[config.mk]
export PLATFORM = ihp-sg13g2
export DESIGN_NAME = dnn_mac_seq
export DESIGN_NICKNAME = d
export VERILOG_FILES = /design/src/rtl/dnn_mac_seq.sv
export SDC_FILE = /design/constraint.sdc
export NUM_CORES = 1
export LEC_CHECK = 0
export ABC_AREA = 1
export BUFFER_PORTS_ARGS = -buffer_cell sg13g2_buf_2
export CAP_MARGIN = 20
export CORE_AREA = 22 22 199 333
export DETAILED_ROUTE_END_ITERATION = 8
export DIE_AREA = 0 0 221 355
export MAX_ROUTING_LAYER = Metal4
export PLACE_DENSITY = 0.76
export SKIP_LAST_GASP = 1
export SLEW_MARGIN = 20
export SYNTH_ARGS = -nofsm -noshare
export SYNTH_HDL_FRONTEND = slang
export SYNTH_SLANG_ARGS = --single-unit
[constraint.sdc]
create_clock -name clk -period 3.7 [get_ports clk]
set_clock_uncertainty 0.15 [all_clocks]
set_input_delay 0.74 -clock clk [delete_from_list [all_inputs] [get_ports clk]]
set_output_delay 0.74 -clock clk [all_outputs]
set_load 0.01 [all_outputs]
[src/rtl/dnn_mac_seq.sv]
// Two-layer dense network (ReLU hidden, optional ReLU output) on one shared signed MAC.
// Latency: out_valid rises N_IN*N_HID + N_HID*N_OUT edges after the accepting edge.
// Backpressure: results held in DONE until out_ready; in_ready only while IDLE.
module dnn_mac_seq #(
  parameter int DW    = 5,
  parameter int N_IN  = 4,
  parameter int N_HID = 4,
  parameter int N_OUT = 2,
  parameter int OW    = 17
) (
  input  logic                     clk,
  input  logic                     rst,
  input  logic                     in_valid,
  output logic                     in_ready,
  input  logic [N_IN*DW-1:0]       x,
  input  logic [N_IN*N_HID*DW-1:0] w1,
  input  logic [N_HID*N_OUT*DW-1:0] w2,
  input  logic                     relu_out,
  output logic [N_OUT*OW-1:0]      out,
  output logic [N_OUT-1:0]         out_sat,
  output logic                     out_valid,
  input  logic                     out_ready,
  output logic                     busy
);

  // Hidden values, single product and accumulator widths keep all sums exact.
  localparam int HW = 2*DW + $clog2(N_IN);
  localparam int PW = HW + DW;
  localparam int AW = PW + $clog2(N_HID);
  localparam int CW = ((AW > OW) ? AW : OW) + 1;
  localparam int IW = (N_IN  > 1) ? $clog2(N_IN)  : 1;
  localparam int JW = (N_HID > 1) ? $clog2(N_HID) : 1;
  localparam int KW = (N_OUT > 1) ? $clog2(N_OUT) : 1;

  localparam logic [IW-1:0] I_LAST = IW'(N_IN - 1);
  localparam logic [JW-1:0] J_LAST = JW'(N_HID - 1);
  localparam logic [KW-1:0] K_LAST = KW'(N_OUT - 1);

  localparam logic signed [CW-1:0] SMAX = {{(CW-OW+1){1'b0}}, {(OW-1){1'b1}}};
  localparam logic signed [CW-1:0] SMIN = {{(CW-OW+1){1'b1}}, {(OW-1){1'b0}}};

  typedef enum logic [1:0] {IDLE, L1, L2, DONE} state_t;
  state_t state, state_nxt;

  logic [N_IN*DW-1:0]        x_r;
  logic [N_IN*N_HID*DW-1:0]  w1_r;
  logic [N_HID*N_OUT*DW-1:0] w2_r;
  logic                      relu_r;
  logic [IW-1:0]             i_cnt;
  logic [JW-1:0]             j_cnt;
  logic [KW-1:0]             k_cnt;
  logic signed [AW-1:0]      acc;
  logic signed [HW-1:0]      hid [N_HID];
  logic [N_OUT*OW-1:0]       out_r;
  logic [N_OUT-1:0]          sat_r;

  logic signed [HW-1:0] op_a;
  logic signed [DW-1:0] op_b;
  logic signed [PW-1:0] prod;
  logic signed [AW-1:0] sum;
  logic signed [AW-1:0] r_val;
  logic signed [CW-1:0] r_ext;
  logic signed [HW-1:0] h_val;
  logic [OW-1:0]        sat_val;
  logic                 over, under;
  logic                 i_last, j_last, k_last;

  assign i_last    = (i_cnt == I_LAST);
  assign j_last    = (j_cnt == J_LAST);
  assign k_last    = (k_cnt == K_LAST);
  assign in_ready  = (state == IDLE) && !rst;
  assign out_valid = (state == DONE) && !rst;
  assign busy      = (state != IDLE);
  assign out       = out_r;
  assign out_sat   = sat_r;

  // Operand select for the shared MAC, running sum, ReLU and output saturation.
  always_comb begin
    op_a = '0;
    op_b = '0;
    if (state == L2) begin
      op_a = hid[j_cnt];
      op_b = w2_r[(int'(k_cnt)*N_HID + int'(j_cnt))*DW +: DW];
    end else begin
      op_a = HW'($signed(x_r[int'(i_cnt)*DW +: DW]));
      op_b = w1_r[(int'(j_cnt)*N_IN + int'(i_cnt))*DW +: DW];
    end
    prod    = PW'(op_a) * PW'(op_b);
    sum     = acc + AW'(prod);
    h_val   = sum[AW-1] ? '0 : sum[HW-1:0];
    r_val   = (relu_r && sum[AW-1]) ? '0 : sum;
    r_ext   = CW'(r_val);
    over    = (r_ext > SMAX);
    under   = (r_ext < SMIN);
    sat_val = over ? SMAX[OW-1:0] : (under ? SMIN[OW-1:0] : r_ext[OW-1:0]);
  end

  // Next-state logic: last product of each layer advances the phase.
  always_comb begin
    state_nxt = state;
    case (state)
      IDLE: if (in_valid)         state_nxt = L1;
      L1:   if (i_last && j_last) state_nxt = L2;
      L2:   if (j_last && k_last) state_nxt = DONE;
      DONE: if (out_ready)        state_nxt = IDLE;
      default:                    state_nxt = IDLE;
    endcase
  end

  // State register; reset abandons any job in flight.
  always_ff @(posedge clk) begin
    if (rst) state <= IDLE;
    else     state <= state_nxt;
  end

  // Operand capture, accumulation, hidden/output write-back and counters.
  always_ff @(posedge clk) begin
    if (rst) begin
      x_r    <= '0;
      w1_r   <= '0;
      w2_r   <= '0;
      relu_r <= 1'b0;
      i_cnt  <= '0;
      j_cnt  <= '0;
      k_cnt  <= '0;
      acc    <= '0;
      out_r  <= '0;
      sat_r  <= '0;
      for (int n = 0; n < N_HID; n++) hid[n] <= '0;
    end else begin
      case (state)
        IDLE: begin
          if (in_valid) begin
            x_r    <= x;
            w1_r   <= w1;
            w2_r   <= w2;
            relu_r <= relu_out;
            acc    <= '0;
            i_cnt  <= '0;
            j_cnt  <= '0;
            k_cnt  <= '0;
          end
        end
        L1: begin
          if (i_last) begin
            hid[j_cnt] <= h_val;
            acc        <= '0;
            i_cnt      <= '0;
            j_cnt      <= j_last ? '0 : j_cnt + JW'(1);
          end else begin
            acc   <= sum;
            i_cnt <= i_cnt + IW'(1);
          end
        end
        L2: begin
          if (j_last) begin
            out_r[int'(k_cnt)*OW +: OW] <= sat_val;
            sat_r[k_cnt]                <= over | under;
            acc                         <= '0;
            j_cnt                       <= '0;
            k_cnt                       <= k_last ? '0 : k_cnt + KW'(1);
          end else begin
            acc   <= sum;
            j_cnt <= j_cnt + JW'(1);
          end
        end
        default: ;
      endcase
    end
  end

endmodule

==> impl_results.html, run 1 <==
<table>
<tr><th>Metric</th><th>Value</th></tr>
<tr><th colspan="2">Setup path</th></tr>
<tr><td>Critical-path cell with the highest stage delay</td><td>o21ai_1</td></tr>
<tr><td>Startpoint class of the critical path</td><td>register</td></tr>
<tr><td>Max stage delay on crit path</td><td>between 0.2 and 0.25 ns</td></tr>
<tr><td>Critical path's most frequent cell</td><td>nand2_2</td></tr>
<tr><td>Arrival time at the worst endpoint</td><td>~4.4 ns</td></tr>
<tr><td>Depth of the most critical reg-to-reg path</td><td>46</td></tr>
<tr><td>Required time at the worst-slack endpoint</td><td>roughly 3.7 ns</td></tr>
<tr><td>Category of the worst setup path capture point</td><td>register</td></tr>
<tr><td>Largest fanout on the critical path</td><td>8</td></tr>
<tr><td>Category of the critical setup timing path</td><td>register to register</td></tr>
<tr><th colspan="2">Cells and area</th></tr>
<tr><td>Final standard cell count with taps included and fillers excluded</td><td>just over 3000</td></tr>
<tr><td>Fillers</td><td>about 2600</td></tr>
<tr><td>Final nets</td><td>approximately 3200</td></tr>
<tr><td>Number of diodes added for antenna fixing</td><td>0</td></tr>
<tr><td>Fraction of final layout cells sized beyond drive strength 1</td><td>18.26%</td></tr>
<tr><td>Area added between synthesis and finish</td><td>34.10%</td></tr>
<tr><th colspan="2">Routing</th></tr>
<tr><td>Detail-routed via count per cell</td><td>between 5 and 6</td></tr>
<tr><td>Drt total wl</td><td>around 70000 um</td></tr>
<tr><td>Count of routing violations after the opening detailed-route iteration</td><td>around 1100</td></tr>
<tr><td>Length of the first detailed-routing pass in iterations</td><td>5</td></tr>
<tr><td>Per-cell routed wire length</td><td>about 23 um</td></tr>
<tr><td>Wire length on Metal2</td><td>between 30000 and 40000 um</td></tr>
<tr><td>Residual DRC</td><td>0</td></tr>
<tr><td>Final antenna-violating net count</td><td>0</td></tr>
<tr><td>Total Metal3 wirelength after detailed routing</td><td>24850 um</td></tr>
<tr><td>Vias after detailed routing</td><td>17142</td></tr>
<tr><td>Wire length on Metal4</td><td>7379 um</td></tr>
<tr><th colspan="2">Floorplanning</th></tr>
<tr><td>Die width</td><td>about 220 um</td></tr>
<tr><td>Core box area</td><td>54750 sq um</td></tr>
<tr><td>Count of boundary I/O pins</td><td>~180</td></tr>
<tr><td>Die Area</td><td>78460 sq um</td></tr>
<tr><td>Tap cell count</td><td>0</td></tr>
<tr><td>Row count</td><td>between 80 and 90</td></tr>
<tr><td>Initial standard-cell utilization of the core</td><td>~53%</td></tr>
<tr><td>DIE HEIGHT</td><td>355 um</td></tr>
<tr><th colspan="2">Timing</th></tr>
<tr><td>Pins over their fanout limit</td><td>0</td></tr>
<tr><td>Fmax</td><td>approximately 230 MHz</td></tr>
<tr><td>Rel. slew slack</td><td>slightly below 80%</td></tr>
<tr><td>Worst-case hold slack</td><td>0.1380 ns</td></tr>
<tr><td>Final worst path period share</td><td>120.1%</td></tr>
<tr><td>Crit path time final</td><td>between 4 and 5 ns</td></tr>
<tr><td>Hold Fails Final Rpt</td><td>0</td></tr>
<tr><td>Actual slew at the worst max-slew pin</td><td>0.5752 ns</td></tr>
<tr><td>Worst path setup slack after routing</td><td>-0.7440 ns</td></tr>
<tr><td>Final number of setup-violating endpoints</td><td>between 90 and 100</td></tr>
<tr><td>RSZ-0062 raised after global routing</td><td>true</td></tr>
<tr><td>Slew Limit Fails</td><td>0</td></tr>
<tr><th colspan="2">Yosys</th></tr>
<tr><td>Number of different library cells in the post-synthesis netlist</td><td>36</td></tr>
<tr><td>Syn Inst Count</td><td>2069</td></tr>
<tr><td>Average size of a mapped cell</td><td>around 14 sq um</td></tr>
<tr><td>Number of synthesized register bits</td><td>around 250</td></tr>
<tr><td>Most used DFF post-synth</td><td>dfrbpq_1</td></tr>
<tr><td>Netlist area before placement</td><td>29060 sq um</td></tr>
<tr><td>Fraction of the yosys area taken by sequential cells</td><td>a little over two fifths</td></tr>
<tr><td>Number of warnings issued by yosys</td><td>1</td></tr>
<tr><th colspan="2">Place</th></tr>
<tr><td>IO buf count</td><td>approximately 180</td></tr>
<tr><td>HPWL after detailed placement</td><td>approximately 55000 um</td></tr>
<tr><td>Final weighted congestion in routability-driven placement</td><td>~0.68</td></tr>
<tr><td>DP Cell Count</td><td>2889</td></tr>
<tr><th colspan="2">Global route</th></tr>
<tr><td>Largest net degree at the start of global routing</td><td>9</td></tr>
<tr><td>Global-route track usage on Metal4</td><td>under 10%</td></tr>
<tr><td>Metal2 Track Usage GR</td><td>33.25%</td></tr>
<tr><td>Leftover overflow at the end of global routing</td><td>0</td></tr>
<tr><td>GRT Metal3 Usage</td><td>14.59%</td></tr>
<tr><td>Global Route Usage Sum</td><td>approximately 16%</td></tr>
<tr><td>Initial antenna violation count</td><td>0</td></tr>
<tr><td>Via count of the first global-routing pass</td><td>roughly 16000</td></tr>
<tr><td>Top Usage Layer GRT</td><td>Metal2</td></tr>
<tr><td>Wire length of the first global-routing pass</td><td>around 110000 um</td></tr>
<tr><th colspan="2">Clock tree</th></tr>
<tr><td>Reg clk slew, reported paths</td><td>0.02 ns</td></tr>
<tr><td>TritonCTS clock tree</td><td>done</td></tr>
<tr><td>Clock sink count</td><td>around 250</td></tr>
<tr><td>Number of levels the H-tree was split into</td><td>3</td></tr>
<tr><td>Hold-fix buffers at CTS</td><td>0</td></tr>
<tr><td>Clock tree root buffer cell</td><td>buf_16</td></tr>
<tr><td>Largest buffer count on any clock path</td><td>3</td></tr>
<tr><td>Clock latency reported for the late side of the worst-skew pair</td><td>0.27 ns</td></tr>
<tr><td>CTS Buf Count</td><td>41</td></tr>
<tr><th colspan="2">Job</th></tr>
<tr><td>Max capacitance violation total</td><td>0</td></tr>
<tr><th colspan="2">Outcome</th></tr>
<tr><td>Outcome</td><td>finished with violations</td></tr>
<tr><td>Violations in the final reports</td><td>setup timing</td></tr>
<tr><th colspan="2">Worst hold path</th></tr>
<tr><td>Hold depth</td><td>2</td></tr>
<tr><td>Worst Hold Class</td><td>register to register</td></tr>
</table>
## synthesized netlist by cell type, types with 9 or more instances
master | instances | area share, %
a21oi_1 | 276 | 8.6
inv_1 | 257 | 4.8
dfrbpq_1 | 253 | 43
o21ai_1 | 252 | 7.9
nand2_1 | 244 | 6.1
nor2_1 | 135 | 3.4
buf_1 | 70 | 1.7
nand2_2 | 65 | 2.4
xor2_1 | 65 | 3.2
xnor2_1 | 61 | 3.0
nand3_1 | 59 | 1.8
nand2b_1 | 46 | 1.4
nor2b_1 | 40 | 1.2
a22oi_1 | 36 | 1.3
nor3_1 | 36 | 1.1
buf_8 | 30 | 2.4
nor2_2 | 30 | 1.1
buf_4 | 20 | 1.0
nor3_2 | 18 | 1.0
and2_1 | 11 | 0.34
nor2b_2 | 11 | 0.48
inv_2 | 9 | 0.22
## metal layers
layer | share of wire (%) | vias to the layer above
Metal5 | 0 | -
Metal4 | 10 | 0
Metal3 | 35 | 862
Metal2 | 55 | 7671
Metal1 | - | 8609
## metrics by stage
step                cell area, sq um  TNS (ns)  utilization [%]  setup WS [ns]
detailed placement             35030    -45.53            63.99        -0.5856
global placement               35030    -35.38            63.99        -0.4522
global route                   38980    -90.63            71.19         -1.063
floorplan                      30920   -0.4141                -       -0.03071
CTS                            38470    -32.62            70.26        -0.4240
finish                         38980    -58.54            71.19        -0.7440
## worst max-delay path: cells and delay by family (launching register included)
kind / cells / cell delay [ns]
AOI/OAI and AO/OA: 4 / 0.58
xor gates and xnor gates: 6 / 0.87
DFF: 1 / 0.21
and+or+nand+nor: 25 / 1.66
buffers and inverters: 11 / 0.85
## path summary, 6_finish.rpt
path	end	from	slack, ns
setup / recovery	out[21]	j_cnt[0]	-0.74
hold / removal	hid[0][8]	hid[0][8]	0.14
setup reg to reg	out[21]	j_cnt[0]	-0.74
hold reg to reg	hid[0][8]	hid[0][8]	0.14
## final cells by class
type / instances / area, sq um / area share [%]
multi-input combinational: 1406 / 13610 / 34.93
sequential: 253 / 12400 / 31.82
timing repair buffer: 842 / 7624 / 19.56
clock buffer: 42 / 1883 / 4.832
tie: 253 / 1836 / 4.711
inverter: 277 / 1617 / 4.148
## flip-flops by register name, summed over array words and instances, names as in the netlist, named ones only
signal / flops
out: 34
relu_r: 1
acc: 19
state: 2
out_sat: 2
hid: 48
x_r: 20
j_cnt: 2
k_cnt: 1
w2_r: 40
w1_r: 80
i_cnt: 2
## cells by family after synthesis
family / share of synthesized area (%)
simple gates: 20.89
compound gates: 18.41
buf+inv: 11.74
flops: 42.65
xor+xnor: 6.293
other cells: 0.02497
## repair_timing
action / 4_1_cts / 5_1_grt
endpoints found under the hold margin: 0 / 0
setup endpoints to repair: 92 / 99
setup buffers: 127 / 37
resized for setup: 79 / 66
pin swaps: 75 / 80
## layout by cell type, fill, tap and decap left out, types with 39 or more instances in the layout
| master | Yosys | layout |
|---|---|---|
| buf_1 | 70 | 557 |
| a21oi_1 | 276 | 270 |
| inv_1 | 257 | 255 |
| tiehi | 1 | 253 |
| o21ai_1 | 252 | 252 |
| dfrbpq_1 | 253 | 249 |
| buf_2 | 5 | 223 |
| nand2_1 | 244 | 220 |
| nor2_1 | 135 | 112 |
| nand2_2 | 65 | 89 |
| xor2_1 | 65 | 65 |
| xnor2_1 | 61 | 61 |
| nand3_1 | 59 | 59 |
| nor2_2 | 30 | 53 |
| buf_16 | 5 | 50 |
| nand2b_1 | 46 | 46 |
| buf_8 | 30 | 43 |
| nor3_2 | 18 | 39 |
Power of run 1 is not shown: default switching activity piles up to over one toggle a cycle in this logic, so the estimate is an artifact.
==> run 2, diff against run 1 <==
--- a/config.mk
+++ b/config.mk
@@ -13,6 +13,7 @@
 export DIE_AREA = 0 0 221 355
 export MAX_ROUTING_LAYER = Metal4
 export PLACE_DENSITY = 0.76
+export SETUP_SLACK_MARGIN = 0.4
 export SKIP_LAST_GASP = 1
 export SLEW_MARGIN = 20
 export SYNTH_ARGS = -nofsm -noshare
==> run 2 against run 1 <==
The flow still finishes with violations (setup timing). Design area is 0.13% higher. First-iteration DRC count is 28% higher. Non-clock buffer count is 41 higher. Utilization is 0.090 points higher. Worst setup slack worse by 0.27 ns. Count of clock-buffer cells in the layout stayed put. Die area stayed put. Sequential cell count stayed put. Critical path type unchanged. Largest cell class unchanged.
==> impl_results.html, run 2 (same netlist as run 1, synthesis figures left out) <==
<table>
<tr><th>Metric</th><th>Value</th></tr>
<tr><th colspan="2">Timing</th></tr>
<tr><td>Final number of setup-violating endpoints</td><td>98 (+1.0%)</td></tr>
<tr><td>Final worst path period share</td><td>127.3% (+7.2 points)</td></tr>
<tr><td>Actual slew at the worst max-slew pin</td><td>0.4950 ns (-0.08020 ns)</td></tr>
<tr><td>Crit path time final</td><td>4.710 ns (+0.2663 ns)</td></tr>
<tr><td>Hold Fails Final Rpt</td><td>0 (unchanged)</td></tr>
<tr><td>Worst path setup slack after routing</td><td>-1.010 ns (-0.2663 ns)</td></tr>
<tr><td>Slew Limit Fails</td><td>0 (unchanged)</td></tr>
<tr><td>Rel. slew slack</td><td>80.26% (+3.2 points)</td></tr>
<tr><td>Fmax</td><td>212.3 MHz (-5.7%)</td></tr>
<tr><td>Pins over their fanout limit</td><td>0 (unchanged)</td></tr>
<tr><td>RSZ-0062 raised after global routing</td><td>true</td></tr>
<tr><th colspan="2">Floorplanning</th></tr>
<tr><td>Count of boundary I/O pins</td><td>184 (unchanged)</td></tr>
<tr><td>DIE HEIGHT</td><td>355 um (unchanged)</td></tr>
<tr><td>Core box area</td><td>54750 sq um (unchanged)</td></tr>
<tr><td>Row count</td><td>82 (unchanged)</td></tr>
<tr><td>Die width</td><td>221 um (unchanged)</td></tr>
<tr><td>Tap cell count</td><td>0 (unchanged)</td></tr>
<tr><td>Initial standard-cell utilization of the core</td><td>53.09% (unchanged)</td></tr>
<tr><td>Die Area</td><td>78460 sq um (unchanged)</td></tr>
<tr><th colspan="2">Setup path</th></tr>
<tr><td>Max stage delay on crit path</td><td>0.27 ns (+0.05 ns)</td></tr>
<tr><td>Arrival time at the worst endpoint</td><td>4.70 ns (+0.27 ns)</td></tr>
<tr><td>Category of the worst setup path capture point</td><td>register</td></tr>
<tr><td>Category of the critical setup timing path</td><td>register to register</td></tr>
<tr><td>Critical path's most frequent cell</td><td>buf_1</td></tr>
<tr><td>Depth of the most critical reg-to-reg path</td><td>46 (unchanged)</td></tr>
<tr><td>Startpoint class of the critical path</td><td>register</td></tr>
<tr><td>Largest fanout on the critical path</td><td>6 (-2)</td></tr>
<tr><td>Critical-path cell with the highest stage delay</td><td>xor2_1</td></tr>
<tr><td>Required time at the worst-slack endpoint</td><td>3.69 ns (about the same)</td></tr>
<tr><th colspan="2">Clock tree</th></tr>
<tr><td>Hold-fix buffers at CTS</td><td>0 (unchanged)</td></tr>
<tr><td>Number of levels the H-tree was split into</td><td>3 (unchanged)</td></tr>
<tr><td>Clock sink count</td><td>253 (unchanged)</td></tr>
<tr><td>Clock tree root buffer cell</td><td>buf_16</td></tr>
<tr><td>Reg clk slew, reported paths</td><td>0.02 ns (about the same)</td></tr>
<tr><td>Clock latency reported for the late side of the worst-skew pair</td><td>0.27 ns (about the same)</td></tr>
<tr><td>Largest buffer count on any clock path</td><td>3 (unchanged)</td></tr>
<tr><td>CTS Buf Count</td><td>41 (unchanged)</td></tr>
<tr><td>TritonCTS clock tree</td><td>done</td></tr>
<tr><th colspan="2">Cells and area</th></tr>
<tr><td>Most common library cell in the layout ignoring fill and taps</td><td>buf_1</td></tr>
<tr><td>Final nets</td><td>3260 (+1.3%)</td></tr>
<tr><td>Post-Route Utilization</td><td>71.28% (+0.090 points)</td></tr>
<tr><td>Registers with the most flip-flops</td><td>w1_r x80, hid x48, w2_r x40</td></tr>
<tr><td>Most flop-heavy register</td><td>w1_r</td></tr>
<tr><td>Fillers</td><td>2513 (-2.9%)</td></tr>
<tr><td>Max FFs per register</td><td>80 (unchanged)</td></tr>
<tr><td>Highest-count cells in the layout ignoring fill and taps</td><td>595 x buf_1, 260 x a21oi_1, 255 x inv_1, 253 x tiehi, 252 x o21ai_1</td></tr>
<tr><td>Area added between synthesis and finish</td><td>34.27%</td></tr>
<tr><td>Number of diodes added for antenna fixing</td><td>0 (unchanged)</td></tr>
<tr><td>Fraction of final layout cells sized beyond drive strength 1</td><td>18.66% (+0.40 points)</td></tr>
<tr><th colspan="2">Global route</th></tr>
<tr><td>Initial antenna violation count</td><td>0 (unchanged)</td></tr>
<tr><td>Wire length of the first global-routing pass</td><td>112000 um (+2.5%)</td></tr>
<tr><td>Global Route Usage Sum</td><td>16.90% (+0.51 points)</td></tr>
<tr><td>Via count of the first global-routing pass</td><td>16766 (+2.6%)</td></tr>
<tr><td>Leftover overflow at the end of global routing</td><td>0 (unchanged)</td></tr>
<tr><td>Largest net degree at the start of global routing</td><td>9 (unchanged)</td></tr>
<tr><th colspan="2">Outcome</th></tr>
<tr><td>Violations in the final reports</td><td>setup timing</td></tr>
<tr><td>Outcome</td><td>finished with violations</td></tr>
<tr><th colspan="2">Worst hold path</th></tr>
<tr><td>Worst Hold Class</td><td>register to register</td></tr>
<tr><td>Hold depth</td><td>2 (unchanged)</td></tr>
<tr><th colspan="2">Routing</th></tr>
<tr><td>Total Metal3 wirelength after detailed routing</td><td>25640 um (+3.2%)</td></tr>
<tr><td>Per-cell routed wire length</td><td>23.91 um (+3.3%)</td></tr>
<tr><td>Length of the first detailed-routing pass in iterations</td><td>5 (unchanged)</td></tr>
<tr><td>Wire length on Metal2</td><td>40010 um (+2.8%)</td></tr>
<tr><td>Final antenna-violating net count</td><td>0 (unchanged)</td></tr>
<tr><td>Wire length on Metal4</td><td>8807 um (+19%)</td></tr>
<tr><td>Detail-routed via count per cell</td><td>5.640 (+1.1%)</td></tr>
<tr><td>Residual DRC</td><td>0 (unchanged)</td></tr>
<tr><td>Drt total wl</td><td>74460 um (+4.6%)</td></tr>
<tr><td>Count of routing violations after the opening detailed-route iteration</td><td>1419 (+28%)</td></tr>
<tr><td>Vias after detailed routing</td><td>17562 (+2.5%)</td></tr>
<tr><th colspan="2">Job</th></tr>
<tr><td>Max capacitance violation total</td><td>0 (unchanged)</td></tr>
<tr><th colspan="2">Place</th></tr>
<tr><td>HPWL after detailed placement</td><td>54890 um (about the same)</td></tr>
<tr><td>IO buf count</td><td>183 (unchanged)</td></tr>
<tr><td>Final weighted congestion in routability-driven placement</td><td>0.6934 (+1.5%)</td></tr>
</table>
[run 2: cell types whose count changed in the layout (fill, tap and decap cells not counted), sizes merged]
cell / change
buf: +41
[run 2: worst paths after layout]
| kind | from | to | slack [ns] |
|---|---|---|---|
| worst max-delay path | i_cnt[0] | out[23] | -1.01 |
| worst min-delay path | hid[2][0] | hid[2][0] | 0.14 |
| worst max register to register | i_cnt[0] | out[23] | -1.01 |
| worst min register to register | hid[2][0] | hid[2][0] | 0.14 |
[run 2: final cells by class]
class	instances	area (sq um)	share of cell area (%)
multi-input combinational	1406	13700	35.12
inverter	277	1613	4.133
timing repair buffer	883	7586	19.44
tie	253	1836	4.705
sequential	253	12400	31.78
clock buffer	42	1883	4.826
[run 2: repair_timing]
action | CTS | global route
setup endpoints to repair | 98 | 99
setup buffers | 148 | 32
resized for setup | 82 | 62
pin swaps | 71 | 77
[run 2: stage by stage]
stage	setup TNS (ns)	instance area (sq um)	worst slack [ns]	cells	hold WS, ns
global placement	-45.93	35030	-0.5977	2892	0.1259
finish	-83.52	39020	-1.010	3114	0.1386
floorplan	-0.4015	31010	-0.03000	2321	0.1157
CTS	-35.70	38500	-0.4452	3082	0.1381
detailed placement	-54.83	35030	-0.6980	2892	0.1296
global route	-107.22	39020	-1.224	3114	0.1550
[run 2: worst max-delay path, delay by kind of cell, from the launching register on]
family | cells | cell delay [ns]
xor+xnor | 8 | 1.45
compound gates | 1 | 0.08
buf+inv | 23 | 1.76
simple gates | 14 | 0.89
flops | 1 | 0.19
[run 2: layer usage]
metal	track usage [%]	vias to the layer above	share of wire, %
Metal3	14.90	1014	34
Metal5	-	-	0
Metal4	2.448	0	12
Metal1	-	8695	-
Metal2	33.88	7853	54
Power of run 2 is left out for the same reason.
==> run 3, diff against run 2 <==
--- a/config.mk
+++ b/config.mk
@@ -5,12 +5,11 @@
 export SDC_FILE = /design/constraint.sdc
 export NUM_CORES = 1
 export LEC_CHECK = 0
-export ABC_AREA = 1
 export BUFFER_PORTS_ARGS = -buffer_cell sg13g2_buf_2
 export CAP_MARGIN = 20
-export CORE_AREA = 22 22 199 333
+export CORE_AREA = 22 22 205 344
 export DETAILED_ROUTE_END_ITERATION = 8
-export DIE_AREA = 0 0 221 355
+export DIE_AREA = 0 0 227 366
 export MAX_ROUTING_LAYER = Metal4
 export PLACE_DENSITY = 0.76
 export SETUP_SLACK_MARGIN = 0.4
==> run 3 against run 2 <==
Non-clock buffer count decreased by 4. Critical path depth decreased by 7. Utilization decreased by 2.7 points. Sequential cell count unchanged. Maximum frequency increased by 5.9%. Count of clock-buffer cells in the layout unchanged. Hold slack got worse by 0.0042 ns. Design area increased by 3.3%. The flow still finishes with violations (setup timing).
==> impl_results.html, run 3 <==
<table>
<tr><th>Metric</th><th>Value</th></tr>
<tr><th colspan="2">Routing</th></tr>
<tr><td>Residual DRC</td><td>0 (unchanged)</td></tr>
<tr><td>Detail-routed via count per cell</td><td>6.022 (+6.8%)</td></tr>
<tr><td>Drt total wl</td><td>76450 um (+2.7%)</td></tr>
<tr><td>Total Metal3 wirelength after detailed routing</td><td>27830 um (+8.5%)</td></tr>
<tr><td>Count of routing violations after the opening detailed-route iteration</td><td>1272 (-10%)</td></tr>
<tr><td>Length of the first detailed-routing pass in iterations</td><td>5 (unchanged)</td></tr>
<tr><td>Wire length on Metal4</td><td>7241 um (-18%)</td></tr>
<tr><td>Final antenna-violating net count</td><td>0 (unchanged)</td></tr>
<tr><td>Per-cell routed wire length</td><td>25.43 um (+6.4%)</td></tr>
<tr><td>Wire length on Metal2</td><td>41380 um (+3.4%)</td></tr>
<tr><td>Vias after detailed routing</td><td>18103 (+3.1%)</td></tr>
<tr><th colspan="2">Timing</th></tr>
<tr><td>RSZ-0062 raised after global routing</td><td>true</td></tr>
<tr><td>Worst path setup slack after routing</td><td>-0.7482 ns (+0.2621 ns)</td></tr>
<tr><td>Pins over their fanout limit</td><td>0 (unchanged)</td></tr>
<tr><td>Worst-case hold slack</td><td>0.1345 ns (-0.004163 ns)</td></tr>
<tr><td>Hold Fails Final Rpt</td><td>0 (unchanged)</td></tr>
<tr><td>Rel. slew slack</td><td>77.86% (-2.4 points)</td></tr>
<tr><td>Fmax</td><td>224.8 MHz (+5.9%)</td></tr>
<tr><td>Final number of setup-violating endpoints</td><td>95 (-3.1%)</td></tr>
<tr><td>Final worst path period share</td><td>120.2% (-7.1 points)</td></tr>
<tr><td>Crit path time final</td><td>4.448 ns (-0.2621 ns)</td></tr>
<tr><td>Slew Limit Fails</td><td>0 (unchanged)</td></tr>
<tr><td>Actual slew at the worst max-slew pin</td><td>0.5550 ns (+0.06006 ns)</td></tr>
<tr><th colspan="2">Setup path</th></tr>
<tr><td>Max stage delay on crit path</td><td>0.28 ns (about the same)</td></tr>
<tr><td>CP delay by family, top</td><td>buffers and inverters</td></tr>
<tr><td>Critical path's most frequent cell</td><td>buf_1</td></tr>
<tr><td>Category of the worst setup path capture point</td><td>register</td></tr>
<tr><td>Category of the critical setup timing path</td><td>register to register</td></tr>
<tr><td>Critical-path cell with the highest stage delay</td><td>mux4_1</td></tr>
<tr><td>Number of buffers and inverters on the critical path</td><td>25 (+8.7%)</td></tr>
<tr><td>Arrival time at the worst endpoint</td><td>4.44 ns (-0.26 ns)</td></tr>
<tr><td>Required time at the worst-slack endpoint</td><td>3.69 ns (about the same)</td></tr>
<tr><td>Startpoint class of the critical path</td><td>register</td></tr>
<tr><td>Largest fanout on the critical path</td><td>6 (unchanged)</td></tr>
<tr><th colspan="2">Floorplanning</th></tr>
<tr><td>Die width</td><td>227 um (+2.7%)</td></tr>
<tr><td>Row count</td><td>85 (+3.7%)</td></tr>
<tr><td>Die Area</td><td>83080 sq um (+5.9%)</td></tr>
<tr><td>Initial standard-cell utilization of the core</td><td>53.82% (+0.74 points)</td></tr>
<tr><td>Count of boundary I/O pins</td><td>184 (unchanged)</td></tr>
<tr><td>DIE HEIGHT</td><td>366 um (+3.1%)</td></tr>
<tr><td>Tap cell count</td><td>0 (unchanged)</td></tr>
<tr><td>Core box area</td><td>58760 sq um (+7.3%)</td></tr>
<tr><th colspan="2">Cells and area</th></tr>
<tr><td>Final standard cell count with taps included and fillers excluded</td><td>3006 (-3.5%)</td></tr>
<tr><td>Registers with the most flip-flops</td><td>w1_r x80, hid x48, w2_r x40</td></tr>
<tr><td>Most flop-heavy register</td><td>w1_r</td></tr>
<tr><td>Max FFs per register</td><td>80 (unchanged)</td></tr>
<tr><td>Most common library cell in the layout ignoring fill and taps</td><td>buf_1</td></tr>
<tr><td>Fraction of final layout cells sized beyond drive strength 1</td><td>14.40% (-4.3 points)</td></tr>
<tr><td>Final nets</td><td>3152 (-3.3%)</td></tr>
<tr><td>Highest-count cells in the layout ignoring fill and taps</td><td>569 x buf_1, 418 x nand2_1, 269 x buf_2, 253 x tiehi, 252 x dfrbpq_1</td></tr>
<tr><td>Area added between synthesis and finish</td><td>27.41%</td></tr>
<tr><td>Number of diodes added for antenna fixing</td><td>0 (unchanged)</td></tr>
<tr><td>Post-Route Utilization</td><td>68.57% (-2.7 points)</td></tr>
<tr><th colspan="2">Yosys</th></tr>
<tr><td>Average size of a mapped cell</td><td>15.26 sq um (+8.6%)</td></tr>
<tr><td>Ranking of synthesized cells by instance count</td><td>428 x nand2_1, 253 x dfrbpq_1, 232 x a21oi_1</td></tr>
<tr><td>Number of different library cells in the post-synthesis netlist</td><td>44 (+22%)</td></tr>
<tr><td>Share of Yosys cell area claimed by the top area cell type</td><td>39.19% (-3.5 points)</td></tr>
<tr><td>Most frequent cell after synthesis</td><td>nand2_1</td></tr>
<tr><td>Most used DFF post-synth</td><td>dfrbpq_1</td></tr>
<tr><td>Fraction of the yosys area taken by sequential cells</td><td>39.19% (-3.5 points)</td></tr>
<tr><td>Area leader, netlist</td><td>dfrbpq_1</td></tr>
<tr><td>Top post-synthesis cells by area</td><td>dfrbpq_1 39%, nand2_1 9.8%, a21oi_1 6.7%, mux4_1 6.1%, xnor2_1 3.7%</td></tr>
<tr><td>Number of warnings issued by yosys</td><td>1 (unchanged)</td></tr>
<tr><td>Netlist area before placement</td><td>31620 sq um (+8.8%)</td></tr>
<tr><td>Number of synthesized register bits</td><td>253 (unchanged)</td></tr>
<tr><td>Syn Inst Count</td><td>2073 (+0.19%)</td></tr>
<tr><th colspan="2">Clock tree</th></tr>
<tr><td>Clock sink count</td><td>253 (unchanged)</td></tr>
<tr><td>Clock tree root buffer cell</td><td>buf_16</td></tr>
<tr><td>Hold-fix buffers at CTS</td><td>0 (unchanged)</td></tr>
<tr><td>Largest buffer count on any clock path</td><td>3 (unchanged)</td></tr>
<tr><td>CTS Buf Count</td><td>41 (unchanged)</td></tr>
<tr><td>Reg clk slew, reported paths</td><td>0.03 ns (about the same)</td></tr>
<tr><td>TritonCTS clock tree</td><td>done</td></tr>
<tr><td>Clock latency reported for the late side of the worst-skew pair</td><td>0.27 ns (about the same)</td></tr>
<tr><td>Number of levels the H-tree was split into</td><td>3 (unchanged)</td></tr>
<tr><th colspan="2">Global route</th></tr>
<tr><td>Leftover overflow at the end of global routing</td><td>0 (unchanged)</td></tr>
<tr><td>Largest net degree at the start of global routing</td><td>9 (unchanged)</td></tr>
<tr><td>Initial antenna violation count</td><td>0 (unchanged)</td></tr>
<tr><td>Global Route Usage Sum</td><td>16.78% (-0.12 points)</td></tr>
<tr><td>Wire length of the first global-routing pass</td><td>117800 um (+5.2%)</td></tr>
<tr><td>Via count of the first global-routing pass</td><td>17462 (+4.2%)</td></tr>
<tr><th colspan="2">Place</th></tr>
<tr><td>Final weighted congestion in routability-driven placement</td><td>0.7279 (+5.0%)</td></tr>
<tr><td>Pre-CTS setup slack</td><td>-0.7038 ns (-0.005814 ns)</td></tr>
<tr><td>IO buf count</td><td>183 (unchanged)</td></tr>
<tr><td>HPWL after detailed placement</td><td>62000 um (+13%)</td></tr>
<tr><td>DP Cell Count</td><td>2902 (+0.35%)</td></tr>
<tr><th colspan="2">Power and ir drop</th></tr>
<tr><td>Power consumption</td><td>around 0.0091 W</td></tr>
<tr><td>Static Leak</td><td>about 1400 nW</td></tr>
<tr><td>P per Cell Area</td><td>~230 nW/um^2</td></tr>
<tr><td>Maximum ir drop on the vdd rail</td><td>4.517 mV</td></tr>
<tr><th colspan="2">Worst hold path</th></tr>
<tr><td>Worst Hold Class</td><td>register to register</td></tr>
<tr><th colspan="2">Outcome</th></tr>
<tr><td>Outcome</td><td>finished with violations</td></tr>
<tr><td>Violations in the final reports</td><td>setup timing</td></tr>
<tr><th colspan="2">Job</th></tr>
<tr><td>Max capacitance violation total</td><td>0 (unchanged)</td></tr>
</table>
[run 3: changes by cell type in the layout (fill, tap and decap cells not counted), sizes merged, moves of 30 or more]
cell and change:
nand2b -30, and2 +57, nand4 +33, nor2 -61
nor2b -40, mux2 +33, mux4 +51, nand2 +134
a21o +62, o21ai -149, xor2 -35, a21oi -44
inv -232
[run 3: cell type report]
class | count | area (sq um)
fill | 2808 | 18470
multi-input combinational | 1534 | 16390
sequential | 253 | 12400
timing repair buffer | 879 | 7530
clock buffer | 42 | 1883
tie | 253 | 1836
inverter | 45 | 252.2
[run 3: cells by family (layout without fill, tap and decap cells)]
kind of cell	after synthesis	after routing	synth area share, %
AND/OR/NAND/NOR	866	866	23.05
AO/OA/AOI/OAI	474	474	15.15
buffers and inverters	285	966	9.501
flip-flops	253	253	39.19
XOR/XNOR	110	110	5.049
multiplexers	84	84	8.038
other	1	253	0.02295
[run 3: routing by layer]
metal   share of wire [%]  up-vias  GRT usage [%]
Metal1                  -     8971              -
Metal2                 54     8223          34.07
Metal3                 36      909          15.20
Metal4                9.5        0          1.501
Metal5                  0        -              -
[run 3: per-stage QoR]
step                cell area (sq um)  setup TNS, ns
CTS                             40050         -52.51
global placement                37590         -43.30
global route                    40290         -79.64
detailed placement              37590         -52.98
floorplan                       33560              0
finish                          40290         -56.76
[run 3: final timing paths]
check,cells past startpoint,startpoint,end,slack (ns)
max,39,i_cnt[0],acc[5],-0.75
min,2,hid[3][7],hid[3][7],0.13
max reg2reg,39,i_cnt[0],acc[5],-0.75
min reg2reg,2,hid[3][7],hid[3][7],0.13
[run 3: report_power, final]
group | switching [W] | internal (W)
Clock | 0.000845 | 0.00163
Sequential | 0.0000856 | 0.00396
Combinational | 0.00142 | 0.00116
[run 3: worst register-to-register path, delay by kind of cell, from the launching register on]
| family | cells | stage delay (ns) |
|---|---|---|
| buffers and inverters | 25 | 1.95 |
| XOR/XNOR | 6 | 0.77 |
| multiplexers | 3 | 0.68 |
| AO/OA/AOI/OAI | 2 | 0.27 |
| AND/OR/NAND/NOR | 3 | 0.27 |
| flip-flops | 1 | 0.22 |
[run 3: repair_timing]
item,CTS,global route
pin swaps,52,36
resized for setup,39,32
setup endpoints to repair,96,98
cloned,0,0
setup buffers,47,15
No activity file was read; power rests on OpenSTA's default activity.
